Note: the PDK is modified. The flow below ran on IHP SG13G2 with a modified .lib file, in which the cells' delays, pin capacitances and power were randomly rescaled. The results are therefore not those of the original IHP SG13G2. The other PDK files (.lef, .gds, wire RC) are unchanged.

**src/rtl/uart_packet_tx.sv**
```systemverilog
// Packet transmitter: buffers host payload bytes, then serialises SOF, LEN, payload, CHK
// as 12-bit frames (start, d[7:0] MSB first, even parity, two stops) on a registered serial line.
module uart_packet_tx #(
    parameter int          CLKS_PER_BAUD = 15259,
    parameter int          MAX_LEN       = 20,
    parameter logic [7:0]  SOF_BYTE      = 8'hA5
) (
    input  logic       ref_clk,
    input  logic       reset,
    input  logic       wr_en,
    input  logic [7:0] wr_data,
    input  logic       send,
    output logic       ser_out,
    output logic       busy,
    output logic       done,
    output logic [4:0] buf_count,
    output logic [2:0] err_code
);

    localparam int BW = (CLKS_PER_BAUD > 1) ? $clog2(CLKS_PER_BAUD) : 1;

    typedef enum logic [2:0] {S_IDLE, S_SOF, S_LEN, S_PAY, S_CHK} pkt_state_t;

    pkt_state_t      state_q, state_n;
    logic [BW-1:0]   baud_q, baud_n;
    logic [3:0]      bit_q, bit_n;
    logic [7:0]      byte_q, byte_n;
    logic [4:0]      idx_q, idx_n, nxt_idx;
    logic [7:0]      len_q, len_n;
    logic [7:0]      chk_q, chk_n;
    logic [7:0]      xor_q, xor_n;
    logic [4:0]      count_q, count_n;
    logic [2:0]      err_q, err_n;
    logic            ser_q, ser_n;
    logic            done_q, done_n;
    logic            buf_we;
    logic            last_tick;
    logic [11:0]     cur_frame;
    logic [7:0]      buf_mem [MAX_LEN];

    function automatic logic [11:0] frame_of(input logic [7:0] b);
        return {1'b0, b, ^b, 2'b11};
    endfunction

    // Payload storage is not reset; buf_count alone defines what is valid.
    always_ff @(posedge ref_clk) begin
        if (buf_we) buf_mem[count_q] <= wr_data;
    end

    always_ff @(posedge ref_clk or posedge reset) begin
        if (reset) begin
            state_q <= S_IDLE;
            baud_q  <= '0;
            bit_q   <= '0;
            byte_q  <= '0;
            idx_q   <= '0;
            len_q   <= '0;
            chk_q   <= '0;
            xor_q   <= '0;
            count_q <= '0;
            err_q   <= '0;
            ser_q   <= 1'b1;
            done_q  <= 1'b0;
        end else begin
            state_q <= state_n;
            baud_q  <= baud_n;
            bit_q   <= bit_n;
            byte_q  <= byte_n;
            idx_q   <= idx_n;
            len_q   <= len_n;
            chk_q   <= chk_n;
            xor_q   <= xor_n;
            count_q <= count_n;
            err_q   <= err_n;
            ser_q   <= ser_n;
            done_q  <= done_n;
        end
    end

    assign cur_frame = frame_of(byte_q);
    assign last_tick = (baud_q == BW'(CLKS_PER_BAUD - 1));
    assign nxt_idx   = idx_q + 5'd1;

    always_comb begin
        state_n = state_q;
        baud_n  = baud_q;
        bit_n   = bit_q;
        byte_n  = byte_q;
        idx_n   = idx_q;
        len_n   = len_q;
        chk_n   = chk_q;
        xor_n   = xor_q;
        count_n = count_q;
        err_n   = err_q;
        ser_n   = ser_q;
        done_n  = 1'b0;
        buf_we  = 1'b0;
        case (state_q)
            S_IDLE: begin
                ser_n = 1'b1;
                if (send) begin
                    // A write coinciding with send is always dropped and flagged.
                    if (count_q != 5'd0) begin
                        state_n = S_SOF;
                        byte_n  = SOF_BYTE;
                        bit_n   = '0;
                        baud_n  = '0;
                        ser_n   = 1'b0;
                        len_n   = {3'b000, count_q};
                        chk_n   = {3'b000, count_q} ^ xor_q;
                        err_n   = wr_en ? 3'd3 : 3'd0;
                    end else begin
                        err_n   = wr_en ? 3'd3 : 3'd1;
                    end
                end else if (wr_en) begin
                    if (count_q < 5'(MAX_LEN)) begin
                        buf_we  = 1'b1;
                        count_n = count_q + 5'd1;
                        xor_n   = xor_q ^ wr_data;
                    end else begin
                        err_n   = 3'd2;
                    end
                end
            end
            default: begin
                if (wr_en) err_n = 3'd3;
                if (!last_tick) begin
                    baud_n = baud_q + BW'(1);
                end else begin
                    baud_n = '0;
                    if (bit_q != 4'd11) begin
                        bit_n = bit_q + 4'd1;
                        ser_n = cur_frame[4'd10 - bit_q];
                    end else begin
                        // Frame complete: next byte's start bit follows with no gap.
                        bit_n = '0;
                        ser_n = 1'b0;
                        case (state_q)
                            S_SOF: begin
                                state_n = S_LEN;
                                byte_n  = len_q;
                            end
                            S_LEN: begin
                                state_n = S_PAY;
                                idx_n   = '0;
                                byte_n  = buf_mem[0];
                            end
                            S_PAY: begin
                                if (idx_q == len_q[4:0] - 5'd1) begin
                                    state_n = S_CHK;
                                    byte_n  = chk_q;
                                end else begin
                                    idx_n   = nxt_idx;
                                    byte_n  = buf_mem[nxt_idx];
                                end
                            end
                            default: begin
                                state_n = S_IDLE;
                                ser_n   = 1'b1;
                                done_n  = 1'b1;
                                count_n = '0;
                                xor_n   = '0;
                            end
                        endcase
                    end
                end
            end
        endcase
    end

    assign ser_out   = ser_q;
    assign busy      = (state_q != S_IDLE);
    assign done      = done_q;
    assign buf_count = count_q;
    assign err_code  = err_q;

endmodule

```
**config.mk**
```make
export PLATFORM = ihp-sg13g2
export DESIGN_NAME = uart_packet_tx
export DESIGN_NICKNAME = d
export VERILOG_FILES = /design/src/rtl/uart_packet_tx.sv
export SDC_FILE = /design/constraint.sdc
export NUM_CORES = 1
export LEC_CHECK = 0
export BUFFER_PORTS_ARGS = -buffer_cell sg13g2_buf_2
export CORE_MARGIN = 22
export CORE_UTILIZATION = 40
export DETAILED_ROUTE_END_ITERATION = 8
export LIB_FILES = /design/modified/sg13g2_stdcell_typ_1p20V_25C.lib
export PLACE_DENSITY_LB_ADDON = 0.12
export SETUP_SLACK_MARGIN = 0.05
export SLEW_MARGIN = 20
export SYNTH_ARGS = -nofsm -noshare
export SYNTH_HDL_FRONTEND = slang
export SYNTH_SLANG_ARGS = --single-unit
```
**constraint.sdc**
```tcl
create_clock -name ref_clk -period 3.85 [get_ports ref_clk]
set_input_delay 0.77 -clock ref_clk [delete_from_list [all_inputs] [get_ports ref_clk]]
set_output_delay 0.77 -clock ref_clk [all_outputs]
set_load 0.02 [all_outputs]
```
**ihp-sg13g2_excerpts/config.mk**
```make
# Some lines of ihp-sg13g2/config.mk
# A value set with ?= is a default, which the design's own settings replace.
export DONT_USE_CELLS += \
sg13g2_lgcp_1 \
sg13g2_sighold \
sg13g2_slgcp_1 \
sg13g2_dfrbp_2
export IO_PLACER_V ?= Metal2
export IO_PLACER_H ?= Metal3
export CORE_MARGIN ?= 17.5
export PLACE_DENSITY ?= 0.65
export MIN_ROUTING_LAYER    ?= Metal2
export MAX_ROUTING_LAYER    ?= Metal5
```
**ihp-sg13g2_excerpts/tech.lef**
```lef
# Some lines of ihp-sg13g2/lef/sg13g2_tech.lef
LAYER Metal2
  TYPE ROUTING ;
  DIRECTION VERTICAL ;
  PITCH 0.48 ;
  WIDTH 0.20 ;
END Metal2
LAYER Metal3
  TYPE ROUTING ;
  DIRECTION HORIZONTAL ;
  PITCH 0.42 ;
  WIDTH 0.20 ;
END Metal3
LAYER Metal4
  TYPE ROUTING ;
  DIRECTION VERTICAL ;
  PITCH 0.48 ;
  WIDTH 0.20 ;
END Metal4
LAYER Metal5
  TYPE ROUTING ;
  DIRECTION HORIZONTAL ;
  PITCH 0.42 ;
  WIDTH 0.20 ;
END Metal5
# Some lines of ihp-sg13g2/lef/sg13g2_stdcell.lef
SITE CoreSite
  CLASS CORE ;
  SIZE 0.48 BY 3.78 ;
END CoreSite
```
**ihp-sg13g2_excerpts/setRC.tcl**
```tcl
# Some lines of ihp-sg13g2/setRC.tcl
# kohm/um and pF/um, for estimates until the routed wires are extracted.
set_layer_rc -layer Metal2 -resistance 2.53519E-03 -capacitance 1.69121E-04
set_layer_rc -layer Metal3 -resistance 1.54329E-03 -capacitance 1.82832E-04
set_layer_rc -layer Metal4 -resistance 6.31424E-04 -capacitance 1.66454E-04
set_layer_rc -layer Metal5 -resistance 6.84051E-04 -capacitance 8.57431E-05
set_wire_rc -signal -resistance 2.07259E-03 -capacitance 1.73072E-04
set_wire_rc -clock -resistance 2.48603E-03 -capacitance 1.44812E-04
```
**ihp-sg13g2_excerpts/modified/cells.lib**
```liberty
/* modified .lib: these are not the original PDK's values */
/* An excerpt, not the whole library; the values are the modified ones that the flow read. It holds,
   for a selection of cell families, the type with the most total area after synthesis of the first
   run. It also covers part of the worst setup path after synthesis of the first run. Delay tables
   are given for some arcs of that path, cut to the rows and columns near its slews and loads. Where
   several tables fit an arc's edges, the slowest sets its delay; tables that set no delay on this
   path are left out. The other tables are samples, cut to their first index points. Other cells,
   attributes and tables are omitted. */
/* /design/modified/sg13g2_stdcell_typ_1p20V_25C.lib (modified) */
library (sg13g2_stdcell_typ_1p20V_25C) {
  delay_model : table_lookup;
  capacitive_load_unit (1,pf);
  leakage_power_unit : "1pW";
  time_unit : "1ns";
  voltage_unit : "1V";
  input_threshold_pct_fall : 50;
  input_threshold_pct_rise : 50;
  nom_voltage : 1.2;
  output_threshold_pct_fall : 50;
  output_threshold_pct_rise : 50;
  slew_lower_threshold_pct_fall : 20;
  slew_lower_threshold_pct_rise : 20;
  slew_upper_threshold_pct_fall : 80;
  slew_upper_threshold_pct_rise : 80;
  power_lut_template (POWER_7x7ds1) {
    variable_1 : input_transition_time;
    variable_2 : total_output_net_capacitance;
  }
  lu_table_template (TIMING_DELAY_7x7ds1) {
    variable_1 : input_net_transition;
    variable_2 : total_output_net_capacitance;
  }
  power_lut_template (passive_POWER_7x1ds1) {
    variable_1 : input_transition_time;
  }
  cell (sg13g2_a21oi_1) {
    area : 9.072;
    cell_leakage_power : 64.1071;
    pin (Y) {
      direction : "output";
      function : "!((A1*A2)+B1)";
      timing () {
        related_pin : "A1";
        timing_sense : negative_unate;
        timing_type : combinational;
        cell_rise (TIMING_DELAY_7x7ds1) {
          index_1 ("0.0186, 0.0966, 0.174");
          index_2 ("0.001, 0.0234, 0.039");
          values ( \
            "0.0272079, 0.103648, 0.155867", \
            "0.0421357, 0.122474, 0.174939", \
            "0.0503072, 0.138302, 0.191435" \
          );
        }
      }
    }
    pin (A1) {
      direction : "input";
      capacitance : 0.00349615;
    }
    pin (A2) {
      direction : "input";
      capacitance : 0.00353741;
    }
    pin (B1) {
      direction : "input";
      capacitance : 0.00333882;
    }
  }
  cell (sg13g2_and2_1) {
    area : 9.072;
    cell_leakage_power : 105.96;
    pin (X) {
      direction : "output";
      function : "(A*B)";
      timing () {
        related_pin : "A";
        timing_sense : positive_unate;
        timing_type : combinational;
        cell_rise (TIMING_DELAY_7x7ds1) {
          index_1 ("0.0186, 0.0966, 0.174");
          index_2 ("0.001, 0.0234");
          values ( \
            "0.0490601, 0.0999607", \
            "0.0728805, 0.124501", \
            "0.0885121, 0.140744" \
          );
        }
      }
    }
    pin (A) {
      direction : "input";
      capacitance : 0.00282224;
    }
    pin (B) {
      direction : "input";
      capacitance : 0.00281509;
    }
  }
  cell (sg13g2_buf_1) {
    area : 7.2576;
    pin (X) {
      direction : "output";
      function : "A";
      timing () {
        related_pin : "A";
        timing_sense : positive_unate;
        timing_type : combinational;
        cell_fall (TIMING_DELAY_7x7ds1) {
          index_1 ("0.0186, 0.0966, 0.174");
          index_2 ("0.001, 0.0234");
          values ( \
            "0.0353079, 0.072287", \
            "0.0572725, 0.0952311", \
            "0.0706321, 0.109521" \
          );
        }
      }
    }
    pin (A) {
      direction : "input";
      capacitance : 0.00194652;
    }
  }
  cell (sg13g2_buf_2) {
    area : 9.072;
    cell_leakage_power : 136.159;
    pin (X) {
      direction : "output";
      function : "A";
      timing () {
        related_pin : "A";
        timing_sense : positive_unate;
        timing_type : combinational;
        cell_fall (TIMING_DELAY_7x7ds1) {
          index_1 ("0.0186, 0.0966, 0.174");
          index_2 ("0.001, 0.0468");
          values ( \
            "0.040902, 0.0821206", \
            "0.0652102, 0.1073", \
            "0.0811919, 0.124558" \
          );
        }
      }
    }
    pin (A) {
      direction : "input";
      capacitance : 0.00225256;
    }
  }
  cell (sg13g2_dfrbpq_1) {
    area : 48.9888;
    cell_leakage_power : 311.415;
    pin (Q) {
      direction : "output";
      function : "IQ";
      timing () {
        related_pin : "CLK";
        timing_sense : non_unate;
        timing_type : rising_edge;
        cell_rise (TIMING_DELAY_7x7ds1) {
          index_1 ("0.0186, 0.0966");
          index_2 ("0.001, 0.0234, 0.039");
          values ( \
            "0.12505, 0.177245, 0.211898", \
            "0.155106, 0.207762, 0.242507" \
          );
        }
      }
    }
    pin (CLK) {
      direction : "input";
      capacitance : 0.00321283;
      internal_power () {
        rise_power (passive_POWER_7x1ds1) {
          index_1 ("0.0186, 0.0966, 0.174");
          values ( \
            "0.0128143, 0.0123662, 0.0123968" \
          );
        }
      }
    }
    pin (D) {
      direction : "input";
      capacitance : 0.00164676;
    }
    pin (RESET_B) {
      direction : "input";
      capacitance : 0.00590053;
    }
    ff (IQ,IQN) {
      clear : "RESET_B'";
      clocked_on : "CLK";
      next_state : "D";
    }
  }
  cell (sg13g2_inv_1) {
    area : 5.4432;
    cell_leakage_power : 40.9521;
    pin (Y) {
      direction : "output";
      function : "!(A)";
      timing () {
        related_pin : "A";
        timing_sense : negative_unate;
        timing_type : combinational;
        cell_rise (TIMING_DELAY_7x7ds1) {
          index_1 ("0.0186, 0.0966");
          index_2 ("0.001, 0.0234, 0.039");
          values ( \
            "0.0150122, 0.0619747, 0.09354", \
            "0.0290784, 0.0929867, 0.12581" \
          );
        }
      }
    }
    pin (A) {
      direction : "input";
      capacitance : 0.00335492;
    }
  }
  cell (sg13g2_mux2_1) {
    area : 18.144;
    cell_leakage_power : 197.071;
    pin (X) {
      direction : "output";
      function : "(!S*A0)+(S*A1)";
      timing () {
        related_pin : "S";
        timing_sense : negative_unate;
        timing_type : combinational;
        when : "(A0 * !A1)";
        cell_fall (TIMING_DELAY_7x7ds1) {
          index_1 ("0.0186, 0.0966");
          index_2 ("0.001, 0.0234, 0.039");
          values ( \
            "0.098411, 0.145326, 0.170976", \
            "0.122114, 0.168978, 0.194715" \
          );
        }
      }
      internal_power () {
        related_pin : "S";
        rise_power (POWER_7x7ds1) {
          index_1 ("0.0186, 0.0966");
          index_2 ("0.001, 0.0234, 0.039");
          values ( \
            "0.0108014, 0.0112543, 0.011287", \
            "0.0106927, 0.0111226, 0.0111921" \
          );
        }
      }
    }
    pin (A0) {
      direction : "input";
      capacitance : 0.0025303;
    }
    pin (A1) {
      direction : "input";
      capacitance : 0.002625;
    }
    pin (S) {
      direction : "input";
      capacitance : 0.00459578;
    }
  }
  cell (sg13g2_nand3_1) {
    area : 9.072;
    cell_leakage_power : 42.7206;
    pin (Y) {
      direction : "output";
      function : "!(A*B*C)";
      timing () {
        related_pin : "C";
        timing_sense : negative_unate;
        timing_type : combinational;
        cell_fall (TIMING_DELAY_7x7ds1) {
          index_1 ("0.0186, 0.0966");
          index_2 ("0.001, 0.0234");
          values ( \
            "0.0325761, 0.109732", \
            "0.047249, 0.127545" \
          );
        }
      }
    }
    pin (A) {
      direction : "input";
      capacitance : 0.00230382;
    }
    pin (B) {
      direction : "input";
      capacitance : 0.00240759;
    }
    pin (C) {
      direction : "input";
      capacitance : 0.00238334;
    }
  }
  cell (sg13g2_nor2_1) {
    area : 7.2576;
    cell_leakage_power : 68.8265;
    pin (Y) {
      direction : "output";
      function : "!(A+B)";
      timing () {
        related_pin : "A";
        timing_sense : negative_unate;
        timing_type : combinational;
        cell_rise (TIMING_DELAY_7x7ds1) {
          index_1 ("0.0186, 0.0966");
          index_2 ("0.001, 0.0234");
          values ( \
            "0.0314609, 0.129688", \
            "0.049208, 0.15303" \
          );
        }
      }
    }
    pin (A) {
      direction : "input";
      capacitance : 0.00319271;
    }
    pin (B) {
      direction : "input";
      capacitance : 0.00306501;
    }
  }
  cell (sg13g2_o21ai_1) {
    area : 9.072;
    cell_leakage_power : 87.3816;
    pin (Y) {
      direction : "output";
      function : "!((A1+A2)*B1)";
      timing () {
        related_pin : "A1";
        timing_sense : negative_unate;
        timing_type : combinational;
        cell_rise (TIMING_DELAY_7x7ds1) {
          index_1 ("0.0186, 0.0966, 0.174");
          index_2 ("0.001, 0.0234");
          values ( \
            "0.0501311, 0.16772", \
            "0.0715112, 0.192024", \
            "0.085413, 0.212824" \
          );
        }
      }
      internal_power () {
        related_pin : "B1";
        rise_power (POWER_7x7ds1) {
          index_1 ("0.0186, 0.0966");
          index_2 ("0.001, 0.0234, 0.039");
          values ( \
            "0.00233029, 0.00303695, 0.00302646", \
            "0.00211926, 0.00271218, 0.0027658" \
          );
        }
      }
    }
    pin (A1) {
      direction : "input";
      capacitance : 0.00306811;
    }
    pin (A2) {
      direction : "input";
      capacitance : 0.00303995;
    }
    pin (B1) {
      direction : "input";
      capacitance : 0.00292076;
    }
  }
  cell (sg13g2_or2_1) {
    area : 9.072;
    cell_leakage_power : 95.3628;
    pin (X) {
      direction : "output";
      function : "(A+B)";
      timing () {
        related_pin : "B";
        timing_sense : positive_unate;
        timing_type : combinational;
        cell_fall (TIMING_DELAY_7x7ds1) {
          index_1 ("0.0186, 0.0966, 0.174");
          index_2 ("0.001, 0.0234, 0.039");
          values ( \
            "0.0610716, 0.107064, 0.132522", \
            "0.0837637, 0.130371, 0.156059", \
            "0.0998579, 0.147541, 0.173395" \
          );
        }
      }
    }
    pin (A) {
      direction : "input";
      capacitance : 0.00190094;
    }
    pin (B) {
      direction : "input";
      capacitance : 0.00176878;
    }
  }
  cell (sg13g2_tiehi) {
    area : 7.2576;
    cell_leakage_power : 40.0656;
    pin (L_HI) {
      direction : "output";
      function : "1";
    }
  }
  cell (sg13g2_xnor2_1) {
    area : 14.5152;
    cell_leakage_power : 134.389;
    pin (Y) {
      direction : "output";
      function : "!(A^B)";
      timing () {
        related_pin : "A";
        timing_sense : non_unate;
        timing_type : combinational;
        cell_rise (TIMING_DELAY_7x7ds1) {
          index_1 ("0.0186, 0.0966");
          index_2 ("0.001, 0.0234");
          values ( \
            "0.0337256, 0.115577", \
            "0.0508014, 0.135521" \
          );
        }
      }
    }
    pin (A) {
      direction : "input";
      capacitance : 0.00601532;
    }
    pin (B) {
      direction : "input";
      capacitance : 0.00544449;
    }
  }
}
```
The following results are with the modified .lib, not the original.
-- Use of the excerpt's cells after synthesis of the first run
- instances and area (library cell ; count ; total area (um^2)):
    dfrbpq_1 ; 224 ; 10973.5
    mux2_1 ; 185 ; 3356.6
    o21ai_1 ; 62 ; 562.5
    buf_2 ; 43 ; 390.1
    buf_1 ; 49 ; 355.6
    xnor2_1 ; 23 ; 333.8
    nor2_1 ; 43 ; 312.1
    nand3_1 ; 28 ; 254.0
    a21oi_1 ; 27 ; 244.9
    inv_1 ; 43 ; 234.1
    and2_1 ; 20 ; 181.4
    or2_1 ; 9 ; 81.6
    tiehi ; 1 ; 7.3
    types not in the excerpt (23) ; 221 ; 3305.2
    total ; 978 ; 20592.8

-- Slew, load and delay along the worst setup path after synthesis of the first run
No wires, ideal clock.
- path kind: input -> register
- arrival at the input port: 0.7700 ns
- arc by arc (library cell ; timing arc ; edges ; input transition (ns) ; fanout ; output load (pF) ; arc delay (ns)):
    nor2b_1 ; B_N->Y ; rise->rise ; 0.0000 ; 3 ; 0.0074 ; 0.0761
    nand3_1 ; C->Y ; rise->fall ; 0.0594 ; 1 ; 0.0022 ; 0.0445
    buf_2 ; A->X ; fall->fall ; 0.0322 ; 6 ; 0.0153 ; 0.0580
    or2_1 ; B->X ; fall->fall ; 0.0246 ; 1 ; 0.0019 ; 0.0647
    buf_1 ; A->X ; fall->fall ; 0.0177 ; 3 ; 0.0092 ; 0.0486
    nor2_1 ; A->Y ; fall->rise ; 0.0256 ; 1 ; 0.0023 ; 0.0387
    buf_2 ; A->X ; rise->rise ; 0.0302 ; 8 ; 0.0371 ; 0.0784
    mux2_1 ; S->X ; rise->fall ; 0.0572 ; 1 ; 0.0017 ; 0.1115
- arrival time: 1.2906 ns
- required time: 3.7550 ns
- setup slack: 2.4643 ns

The following results are with the modified .lib, not the original.
==> results.sh, run 1 <==
export IMPL_timing_critical_path_buf_inv=4
export IMPL_cts_made_buffers=33
export IMPL_rr_startpoint="idx_q[1]"
export IMPL_rr_endpoint="byte_q[2]"
export IMPL_antenna_found_initial=0
export IMPL_overflow=0
export IMPL_dp_worst_setup_slack_ps=1980
export IMPL_clock_skew_ps=6.82
export IMPL_slowest_stage="dfrbpq_1"
export IMPL_final_util_pct=45.2
export IMPL_ys_ff_latch=224
export IMPL_ioPinCount=23
export IMPL_p_sw_w=0.000885
export IMPL_fp_coreArea_mm2=0.0505
export IMPL_wl_metal4_um=489
export IMPL_gp_congestion=0.488
export IMPL_synthDistinctLibCells=36
export IMPL_io_buffers=21
export IMPL_ir_drop_mv=3.16
export IMPL_layout_cells_non_filler=1157
export IMPL_dp_cells=1124
export IMPL_die_area_mm2=0.0734
export IMPL_grtUsageTotal_pct=6.94
export IMPL_first_iter_violations=280
export IMPL_cts_tree="done"
export IMPL_start_util_pct=40.8
export IMPL_post_dp_cell_area_mm2=0.0215
export IMPL_grt_max_degree=9
export IMPL_fmax_mhz=590
export IMPL_drtAntennaViolNets=0
export IMPL_reg2reg_slack_ps=2440
export IMPL_metal3_length_um=18100
export IMPL_wl_metal2_um=19800
export IMPL_p_sw_share_pct=14.7
export IMPL_p_leak_nw=1270
export IMPL_synth_cells=978
export IMPL_area_growth_synth_to_final_pct=11.0
export IMPL_vias_per_cell=6.22
export IMPL_rsz0062_at_grt="no"
export IMPL_crit_arrival_ps=930
export IMPL_syn_area_mm2=0.0206
export IMPL_syn_area_per_cell_um2=21.1
export IMPL_yosys_area_top_type="dfrbpq_1"
export IMPL_crit_family="buffers and inverters"
export IMPL_clk_path_buf_depth=3
export IMPL_dpl_hpwl_um=29000
export IMPL_seq_power_share_pct=63.6
export IMPL_wl_per_cell_um=33.2
export IMPL_hold_buffers=0
export IMPL_drive_above_1_share_pct=5.10
export IMPL_synth_ff_type="dfrbpq_1"
export IMPL_hold_class="flop to flop"
export IMPL_fillers=2922
export IMPL_grt_pass1_wl_um=58100
export IMPL_n_antenna_cell=0
export IMPL_worst_pin_slew_ps=465
export IMPL_intPower_w=0.00512
export IMPL_setup_ws_ps=2150
export IMPL_rr_worst_depth=10
export IMPL_synth_top_area_share_pct=53.3
export IMPL_fin_tns_setup_ps=0
export IMPL_max_cap_violations=0
export IMPL_max_slew_margin_pct=81.4
export IMPL_crit_path_max_incr_delay_ps=200
export IMPL_die_y_um=271
export IMPL_crit_chain="nor3_2 > buf_1 > buf_1 > inv_1 > buf_2"
export IMPL_worstSetupStartpointType="flop"
export IMPL_final_period_utilization_pct=44.1
export IMPL_cts_setup_buffers=0
export IMPL_drc=0
export IMPL_die_x_um=271
export IMPL_yosysMostFrequentCell="dfrbpq_1"
export IMPL_power_share_clock_pct=31.9
export IMPL_setup_violations=0
export IMPL_drt_pass1_iter_count=5
export IMPL_clk_pin_slew_ps=20
export IMPL_fin_area_mm2=0.0229
export IMPL_seq_area_frac_synth_pct=53.3
export IMPL_root_buffer="buf_8"
export IMPL_synthTopCellsByArea="dfrbpq_1, mux2_1, mux4_1"
export IMPL_clkSinkCount=224
export IMPL_drv_fanout=0
export IMPL_cts_resized=0
export IMPL_pwr_share_comb_pct=4.5
export IMPL_rows=59
export IMPL_vias=7193
export IMPL_worstHoldPathCells=2
export IMPL_yosysWarnings=1
export IMPL_slew_violations=0
export IMPL_clkLatencyLatePin_ps=180
export IMPL_htreeDepth=2
export IMPL_end_kind="primary output"
export IMPL_routed_wl_um=38400
export IMPL_cp_required_ps=3080
export IMPL_synth_commonest_cells="dfrbpq_1, mux2_1, o21ai_1, buf_1"
export IMPL_nWellTaps=0
export IMPL_crit_path_frequent_cell="buf_1"
export IMPL_min_to="err_code[0]"
export IMPL_hold_path_startpoint="err_code[0]"
export IMPL_hold_viol_final=0
export IMPL_powerDensity_mw_per_mm2=263
export IMPL_path_class="flop to primary output"
export IMPL_final_nets=1171
export IMPL_min_period_ps=1700
export IMPL_crit_fanout=8
export IMPL_status="complete, no violations"
export IMPL_first_global_vias=7904
==> sequential cells by signal (all words and copies together), names as in the netlist <==
name       count
baud_q        14
idx_q          5
state_q        3
len_q          5
chk_q          8
bit_q          4
buf_count      5
xor_q          8
done           1
buf_mem      160
byte_q         8
ser_out        1
err_code       2
==> cells in the final DEF, fill, tap and decap left out, drive strengths merged, types with 2 or more instances in the layout <==
cell type,count
nor3,8
nor2b,24
nand3b,6
a221oi,15
and2,20
dfrbpq,224
xor2,15
a21oi,27
tiehi,160
nand3,28
a22oi,17
inv,45
xnor2,23
and4,3
mux4,31
o21ai,62
nor4,5
buf,128
and3,8
a21o,3
nand2,31
or4,2
nand4,11
nand2b,19
nor2,43
mux2,185
or2,9
or3,4
==> stage by stage <==
| step | total power, W | hold WS, ps |
|---|---|---|
| after CTS | 0.00603 | 215 |
| after detailed placement | 0.00411 | 211 |
| after global routing | 0.00615 | 229 |
| after global placement | 0.00411 | 208 |
| after floorplan | 0.00405 | 194 |
| final | 0.00600 | 214 |
==> worst reg2reg max path: cells and delay by family (launching register included) <==
| family | cells | stage delay (ps) |
|---|---|---|
| flops | 1 | 150 |
| xor+xnor | 1 | 130 |
| simple gates | 3 | 310 |
| buf+inv | 4 | 580 |
| compound gates | 2 | 140 |
==> layer usage <==
metal	part of all wire [%]	global-route usage, %
Metal2	52	16.2
Metal3	47	11.9
Metal4	1.3	0.0886
Metal5	0.018	0
==> final cells by class <==
type / count / area, um^2 / share of cell area [%]
clock buffers: 33 / 1390 / 6.07
inverters: 45 / 249 / 1.09
multi-input cells: 599 / 8350 / 36.5
flip-flops and latches: 224 / 11000 / 48.0
tie cells: 161 / 1170 / 5.11
repair buffers: 95 / 728 / 3.18
==> power groups by stage <==
stage	sequential [W]	clock (W)	combinational [W]
2_1_floorplan	0.00382	0	0.000234
3_3_place_gp	0.00384	0	0.000269
3_5_place_dp	0.00384	0	0.000271
4_1_cts	0.00382	0.00194	0.000271
5_1_grt	0.00383	0.00201	0.000306
6_report	0.00382	0.00192	0.000268
==> cells by family (layout without fill, tap and decap cells) <==
kind of cell,count (synthesis),after routing,synth area share [%]
AOI/OAI and AO/OA,124,124,6.06
xor gates and xnor gates,38,38,2.68
buffers and inverters,153,173,6.09
DFF,224,224,53.3
muxes,216,216,22.0
other,2,161,0.0705
and+or+nand+nor,221,221,9.78
==> worst max path at each step <==
| stage | startpoint | endpoint | depth (start not counted) |
|---|---|---|---|
| floorplan | reset | baud_q[0] | 1 |
| global placement | wr_en | buf_mem[13][7] | 6 |
| detailed placement | wr_en | buf_mem[13][7] | 6 |
| CTS | state_q[2] | busy | 5 |
| global route | state_q[2] | busy | 5 |
| finish | state_q[2] | busy | 5 |
No activity file was read; power rests on OpenSTA's default activity.
==> inputs of run 2 (changes only) <==
==> constraint.sdc (replaced) <==
create_clock -name ref_clk -period 1.4 [get_ports ref_clk]
set_input_delay 0.28 -clock ref_clk [delete_from_list [all_inputs] [get_ports ref_clk]]
set_output_delay 0.28 -clock ref_clk [all_outputs]
set_load 0.02 [all_outputs]
The following results are with the modified .lib, not the original.
==> run 2 against run 1 <==
Compared with the run above: clock skew fell by 0.80 ps; clock-buffer cell count did not move; die area did not move; cell area rose by 1.3%; global-route usage barely moved; sequential share of layout area fell by 0.60 points; core utilization rose by 0.57 points; final cell count rose by 3.2%; critical endpoint unchanged; highest routed layer unchanged.
==> results.sh, run 2 (same netlist as run 1, synthesis figures left out) <==
export IMPL_vias_per_cell=6.08
export IMPL_p_leak_nw=1270
export IMPL_die_area_mm2=0.0734
export IMPL_overflow=0
export IMPL_fin_tns_setup_ps=0
export IMPL_die_y_um=271
export IMPL_drc=0
export IMPL_clk_pin_slew_ps=20
export IMPL_reg_top3="buf_mem x160, baud_q x14"
export IMPL_hold_buffers=0
export IMPL_setup_violations=0
export IMPL_first_iter_violations=324
export IMPL_cp_required_ps=1120
export IMPL_start_util_pct=40.8
export IMPL_fmax_mhz=881
export IMPL_hold_class="flop to flop"
export IMPL_total_power_w=0.0166
export IMPL_status="complete, no violations"
export IMPL_clkSinkCount=224
export IMPL_vias=7255
export IMPL_layout_common_cells="dfrbpq_1, mux2_1, tiehi, buf_1, o21ai_1"
export IMPL_area_growth_synth_to_final_pct=12.4
export IMPL_clk_path_buf_depth=3
export IMPL_ir_drop_mv=11.1
export IMPL_path_class="flop to primary output"
export IMPL_rows=59
export IMPL_drtAntennaViolNets=0
export IMPL_routed_wl_um=38500
export IMPL_dpl_hpwl_um=29400
export IMPL_ioPinCount=23
export IMPL_top_register="buf_mem"
export IMPL_rsz0062_at_grt="no"
export IMPL_layout_cells_most_common="dfrbpq_1"
export IMPL_wl_per_cell_um=32.3
export IMPL_cts_tree="done"
export IMPL_grt_max_degree=9
export IMPL_n_antenna_cell=0
export IMPL_clkLatencyLatePin_ps=190
export IMPL_first_global_vias=7999
export IMPL_cts_setup_buffers=0
export IMPL_final_nets=1208
export IMPL_crit_fanout=8
export IMPL_cts_resized=0
export IMPL_worst_pin_slew_ps=256
export IMPL_slew_violations=0
export IMPL_gp_congestion=0.483
export IMPL_worstSetupStartpointType="flop"
export IMPL_drv_fanout=0
export IMPL_io_buffers=21
export IMPL_min_period_ps=1140
export IMPL_max_slew_margin_pct=89.8
export IMPL_hold_viol_final=0
export IMPL_max_cap_violations=0
export IMPL_fp_coreArea_mm2=0.0505
export IMPL_die_x_um=271
export IMPL_grtUsageTotal_pct=6.97
export IMPL_end_kind="primary output"
export IMPL_grt_pass1_wl_um=58300
export IMPL_cts_made_buffers=33
export IMPL_setup_ws_ps=265
export IMPL_root_buffer="buf_8"
export IMPL_dp_worst_setup_slack_ps=166
export IMPL_powerDensity_mw_per_mm2=716
export IMPL_crit_arrival_ps=860
export IMPL_drt_pass1_iter_count=4
export IMPL_nWellTaps=0
export IMPL_antenna_found_initial=0
export IMPL_drive_above_1_share_pct=5.86
export IMPL_htreeDepth=2
export IMPL_clock_skew_ps=6.01
export IMPL_largest_reg_flops=160
export IMPL_final_period_utilization_pct=81.1
-- run 2: cell types whose count changed in the layout (fill, tap and decap cells not counted) --
cell and delta:
buf_1 +27, buf_2 +10, inv_1 -1, inv_2 +1
-- run 2: power by group --
group	switching, W	total, W	internal, W
Sequential	0.000144	0.0105	0.0104
Combinational	0.000476	0.000758	0.000282
Clock	0.00187	0.00529	0.00343
-- run 2: final timing paths --
| kind | startpoint | slack, ps | to | depth (start not counted) |
|---|---|---|---|---|
| worst max-delay path | state_q[0] | 260 | busy | 5 |
| worst min-delay path | err_code[0] | 210 | err_code[0] | 2 |
| worst max register to register | buf_count[3] | 270 | buf_mem[2][0] | 7 |
| worst min register to register | err_code[0] | 210 | err_code[0] | 2 |
| max in group asynchronous | reset | 790 | baud_q[7] | 4 |
| min in group asynchronous | reset | 290 | buf_count[4] | 2 |
-- run 2: critical path, stage by stage (launching register included) --
cell and delay, ps:
dfrbpq_1 180, nor3_2 110, buf_1 110, inv_1 80
buf_1 110, buf_2 80
-- run 2: stage by stage --
step / hold WS (ps) / cells / utilization (%) / area [um^2]
3_5_place_dp: 212 / 1161 / 43.1 / 21800
4_1_cts: 209 / 1194 / 45.8 / 23100
3_3_place_gp: 211 / 1161 / 43.1 / 21800
5_1_grt: 212 / 1194 / 45.8 / 23100
2_1_floorplan: 194 / 1137 / - / 21700
6_report: 212 / 1194 / 45.8 / 23100
-- run 2: area by class of cell --
type | count | area, um^2
Clock buffer | 33 | 1390
Fill cell | 2908 | 27400
Inverter | 45 | 250
Multi-Input combinational cell | 599 | 8350
Sequential cell | 224 | 11000
Tie cell | 161 | 1170
Timing Repair Buffer | 132 | 1010
-- run 2: per-layer routing --
metal	part of all wire (%)	vias up	GRT usage, %	wire [um]
Metal1	-	3898	-	-
Metal2	49	3276	16.1	19000
Metal3	47	79	12.0	18300
Metal4	3.1	2	0.219	1190
Metal5	0.018	-	0	7
==> inputs of run 3 (changes only) <==
==> constraint.sdc (replaced) <==
create_clock -name ref_clk -period 0.96 [get_ports ref_clk]
set_input_delay 0.192 -clock ref_clk [delete_from_list [all_inputs] [get_ports ref_clk]]
set_output_delay 0.192 -clock ref_clk [all_outputs]
set_load 0.02 [all_outputs]
The following results are with the modified .lib, not the original.
==> run 3 against run 2 <==
Compared with the run above: clock-buffer cell count unchanged; wire length increased by 9.2%; non-clock buffer count increased by 104; sequential share of layout area decreased by 2.8 points; clock power increased by 46%; critical endpoint is now buf_count[3].
==> results.sh, run 3 (same netlist as run 1, synthesis figures left out) <==
export IMPL_powerDensity_mw_per_mm2=990
export IMPL_fmax_mhz=1070
export IMPL_max_cap_violations=0
export IMPL_grtUsageTotal_pct=7.53
export IMPL_crit_path_frequent_cell="buf_2"
export IMPL_die_x_um=271
export IMPL_clk_pin_slew_ps=20
export IMPL_layout_cells_most_common="dfrbpq_1"
export IMPL_largest_reg_flops=160
export IMPL_path_class="flop to flop"
export IMPL_ir_drop_mv=32.9
export IMPL_fp_coreArea_mm2=0.0505
export IMPL_p_leak_nw=1220
export IMPL_io_buffers=21
export IMPL_crit_arrival_ps=1020
export IMPL_end_kind="flop"
export IMPL_dp_worst_setup_slack_ps=-56.3
export IMPL_clock_skew_ps=6.00
export IMPL_whs_ps=184
export IMPL_crit_fanout=4
export IMPL_nWellTaps=0
export IMPL_routed_wl_um=42100
export IMPL_vias_per_cell=6.08
export IMPL_rr_endpoint="buf_count[3]"
export IMPL_status="complete, no violations"
export IMPL_rr_startpoint="state_q[1]"
export IMPL_vias=7889
export IMPL_cp_required_ps=1050
export IMPL_max_slew_margin_pct=93.5
export IMPL_hold_class="primary input to flop"
export IMPL_worstHoldPathCells=4
export IMPL_gp_congestion=0.478
export IMPL_root_buffer="buf_8"
export IMPL_drt_pass1_iter_count=4
export IMPL_rr_worst_depth=11
export IMPL_hold_path_startpoint="wr_en"
export IMPL_grt_pass1_wl_um=62800
export IMPL_worstSetupStartpointType="flop"
export IMPL_wl_per_cell_um=32.4
export IMPL_fin_tns_setup_ps=0
export IMPL_cts_tree="done"
export IMPL_clkSinkCount=224
export IMPL_clkLatencyLatePin_ps=190
export IMPL_final_nets=1312
export IMPL_first_iter_violations=367
export IMPL_total_power_w=0.0244
export IMPL_crit_path_max_incr_delay_ps=150
export IMPL_layout_common_cells="dfrbpq_1, mux2_1, tiehi, buf_1, buf_2"
export IMPL_drc=0
export IMPL_start_util_pct=40.8
export IMPL_fillers=2883
export IMPL_final_period_utilization_pct=97.2
export IMPL_rows=59
export IMPL_reg_top3="buf_mem x160, baud_q x14"
export IMPL_cts_made_buffers=33
export IMPL_clk_path_buf_depth=3
export IMPL_drv_fanout=0
export IMPL_crit_chain="nor3_2 > buf_2 > buf_1 > nand3_1 > buf_2 > o21ai_1 > buf_2 > nand4_1 > buf_1 > xnor2_1 > nor2_1"
export IMPL_grt_max_degree=9
export IMPL_rsz0062_at_grt="yes"
export IMPL_die_y_um=271
export IMPL_setup_violations=0
export IMPL_ioPinCount=23
export IMPL_htreeDepth=2
export IMPL_area_growth_synth_to_final_pct=19.5
export IMPL_worst_pin_slew_ps=163
export IMPL_slowest_stage="dfrbpq_2"
export IMPL_reg2reg_slack_ps=30
export IMPL_drive_above_1_share_pct=15.4
export IMPL_top_register="buf_mem"
export IMPL_min_to="err_code[1]"
export IMPL_dpl_hpwl_um=32100
export IMPL_die_area_mm2=0.0734
export IMPL_n_antenna_cell=0
export IMPL_antenna_found_initial=0
export IMPL_slew_violations=0
export IMPL_hold_viol_final=0
export IMPL_min_period_ps=934
export IMPL_drtAntennaViolNets=0
export IMPL_first_global_vias=8494
export IMPL_overflow=0
export IMPL_hold_buffers=0
export IMPL_setup_ws_ps=26.4
## run 3: cell types whose count changed in the layout (fill, tap and decap cells not counted), moves of 6 or more
cell	change
buf_1	+21
buf_2	+45
buf_4	+18
buf_8	+20
dfrbpq_1	-9
dfrbpq_2	+9
nor2_1	-11
nor2_2	+11
nor2b_1	-6
nor2b_2	+6
## run 3: power by group
part	internal [W]	total, W	switching (W)
sequential	0.0151	0.0153	0.000168
combinational	0.000529	0.00135	0.000816
clock	0.00500	0.00774	0.00274
## run 3: worst max-delay path, delay by kind of cell, from the launching register on
kind	cells	cell delay [ps]
AO/OA/AOI/OAI	1	50
flip-flops	1	150
buffers and inverters	5	320
XOR/XNOR	1	50
AND/OR/NAND/NOR	4	270
## run 3: metal layers
layer	wire length [um]	global-route usage, %
Metal2	21900	18.0
Metal3	19200	12.6
Metal4	943	0
Metal5	22	0
## run 3: layout make-up
cell class                 instances  area, um^2  area share (%)
sequential                       224       11000            44.6
multi-input combinational        599        8510            34.6
timing repair buffer             236        2310            9.38
clock buffer                      33        1390            5.64
tie                              161        1170            4.75
inverter                          45         256            1.04
## run 3: metrics by stage
step,util (%),instances,instance area (um^2)
2_1_floorplan,-,1137,21800
3_3_place_gp,44.3,1236,22400
3_5_place_dp,44.3,1236,22400
4_1_cts,47.4,1277,24000
5_1_grt,48.7,1298,24600
6_report,48.7,1298,24600
## run 3: worst max path at each step
stage	from	to	slack, ps	depth (start not counted)
3_3_place_gp	idx_q[1]	byte_q[3]	-50	9
2_1_floorplan	buf_count[3]	state_q[2]	60	11
4_1_cts	state_q[2]	buf_mem[1][3]	30	10
5_1_grt	state_q[1]	buf_count[3]	-40	11
3_5_place_dp	wr_en	buf_mem[15][0]	-60	9
6_report	state_q[1]	buf_count[3]	30	11
## run 3: timing repair
| item | 4_1_cts | 5_1_grt |
|---|---|---|
| pin swaps | 4 | 29 |
| gates resized for setup | 21 | 100 |
| endpoints found under the setup margin | 105 | 196 |
| setup buffers | 8 | 21 |
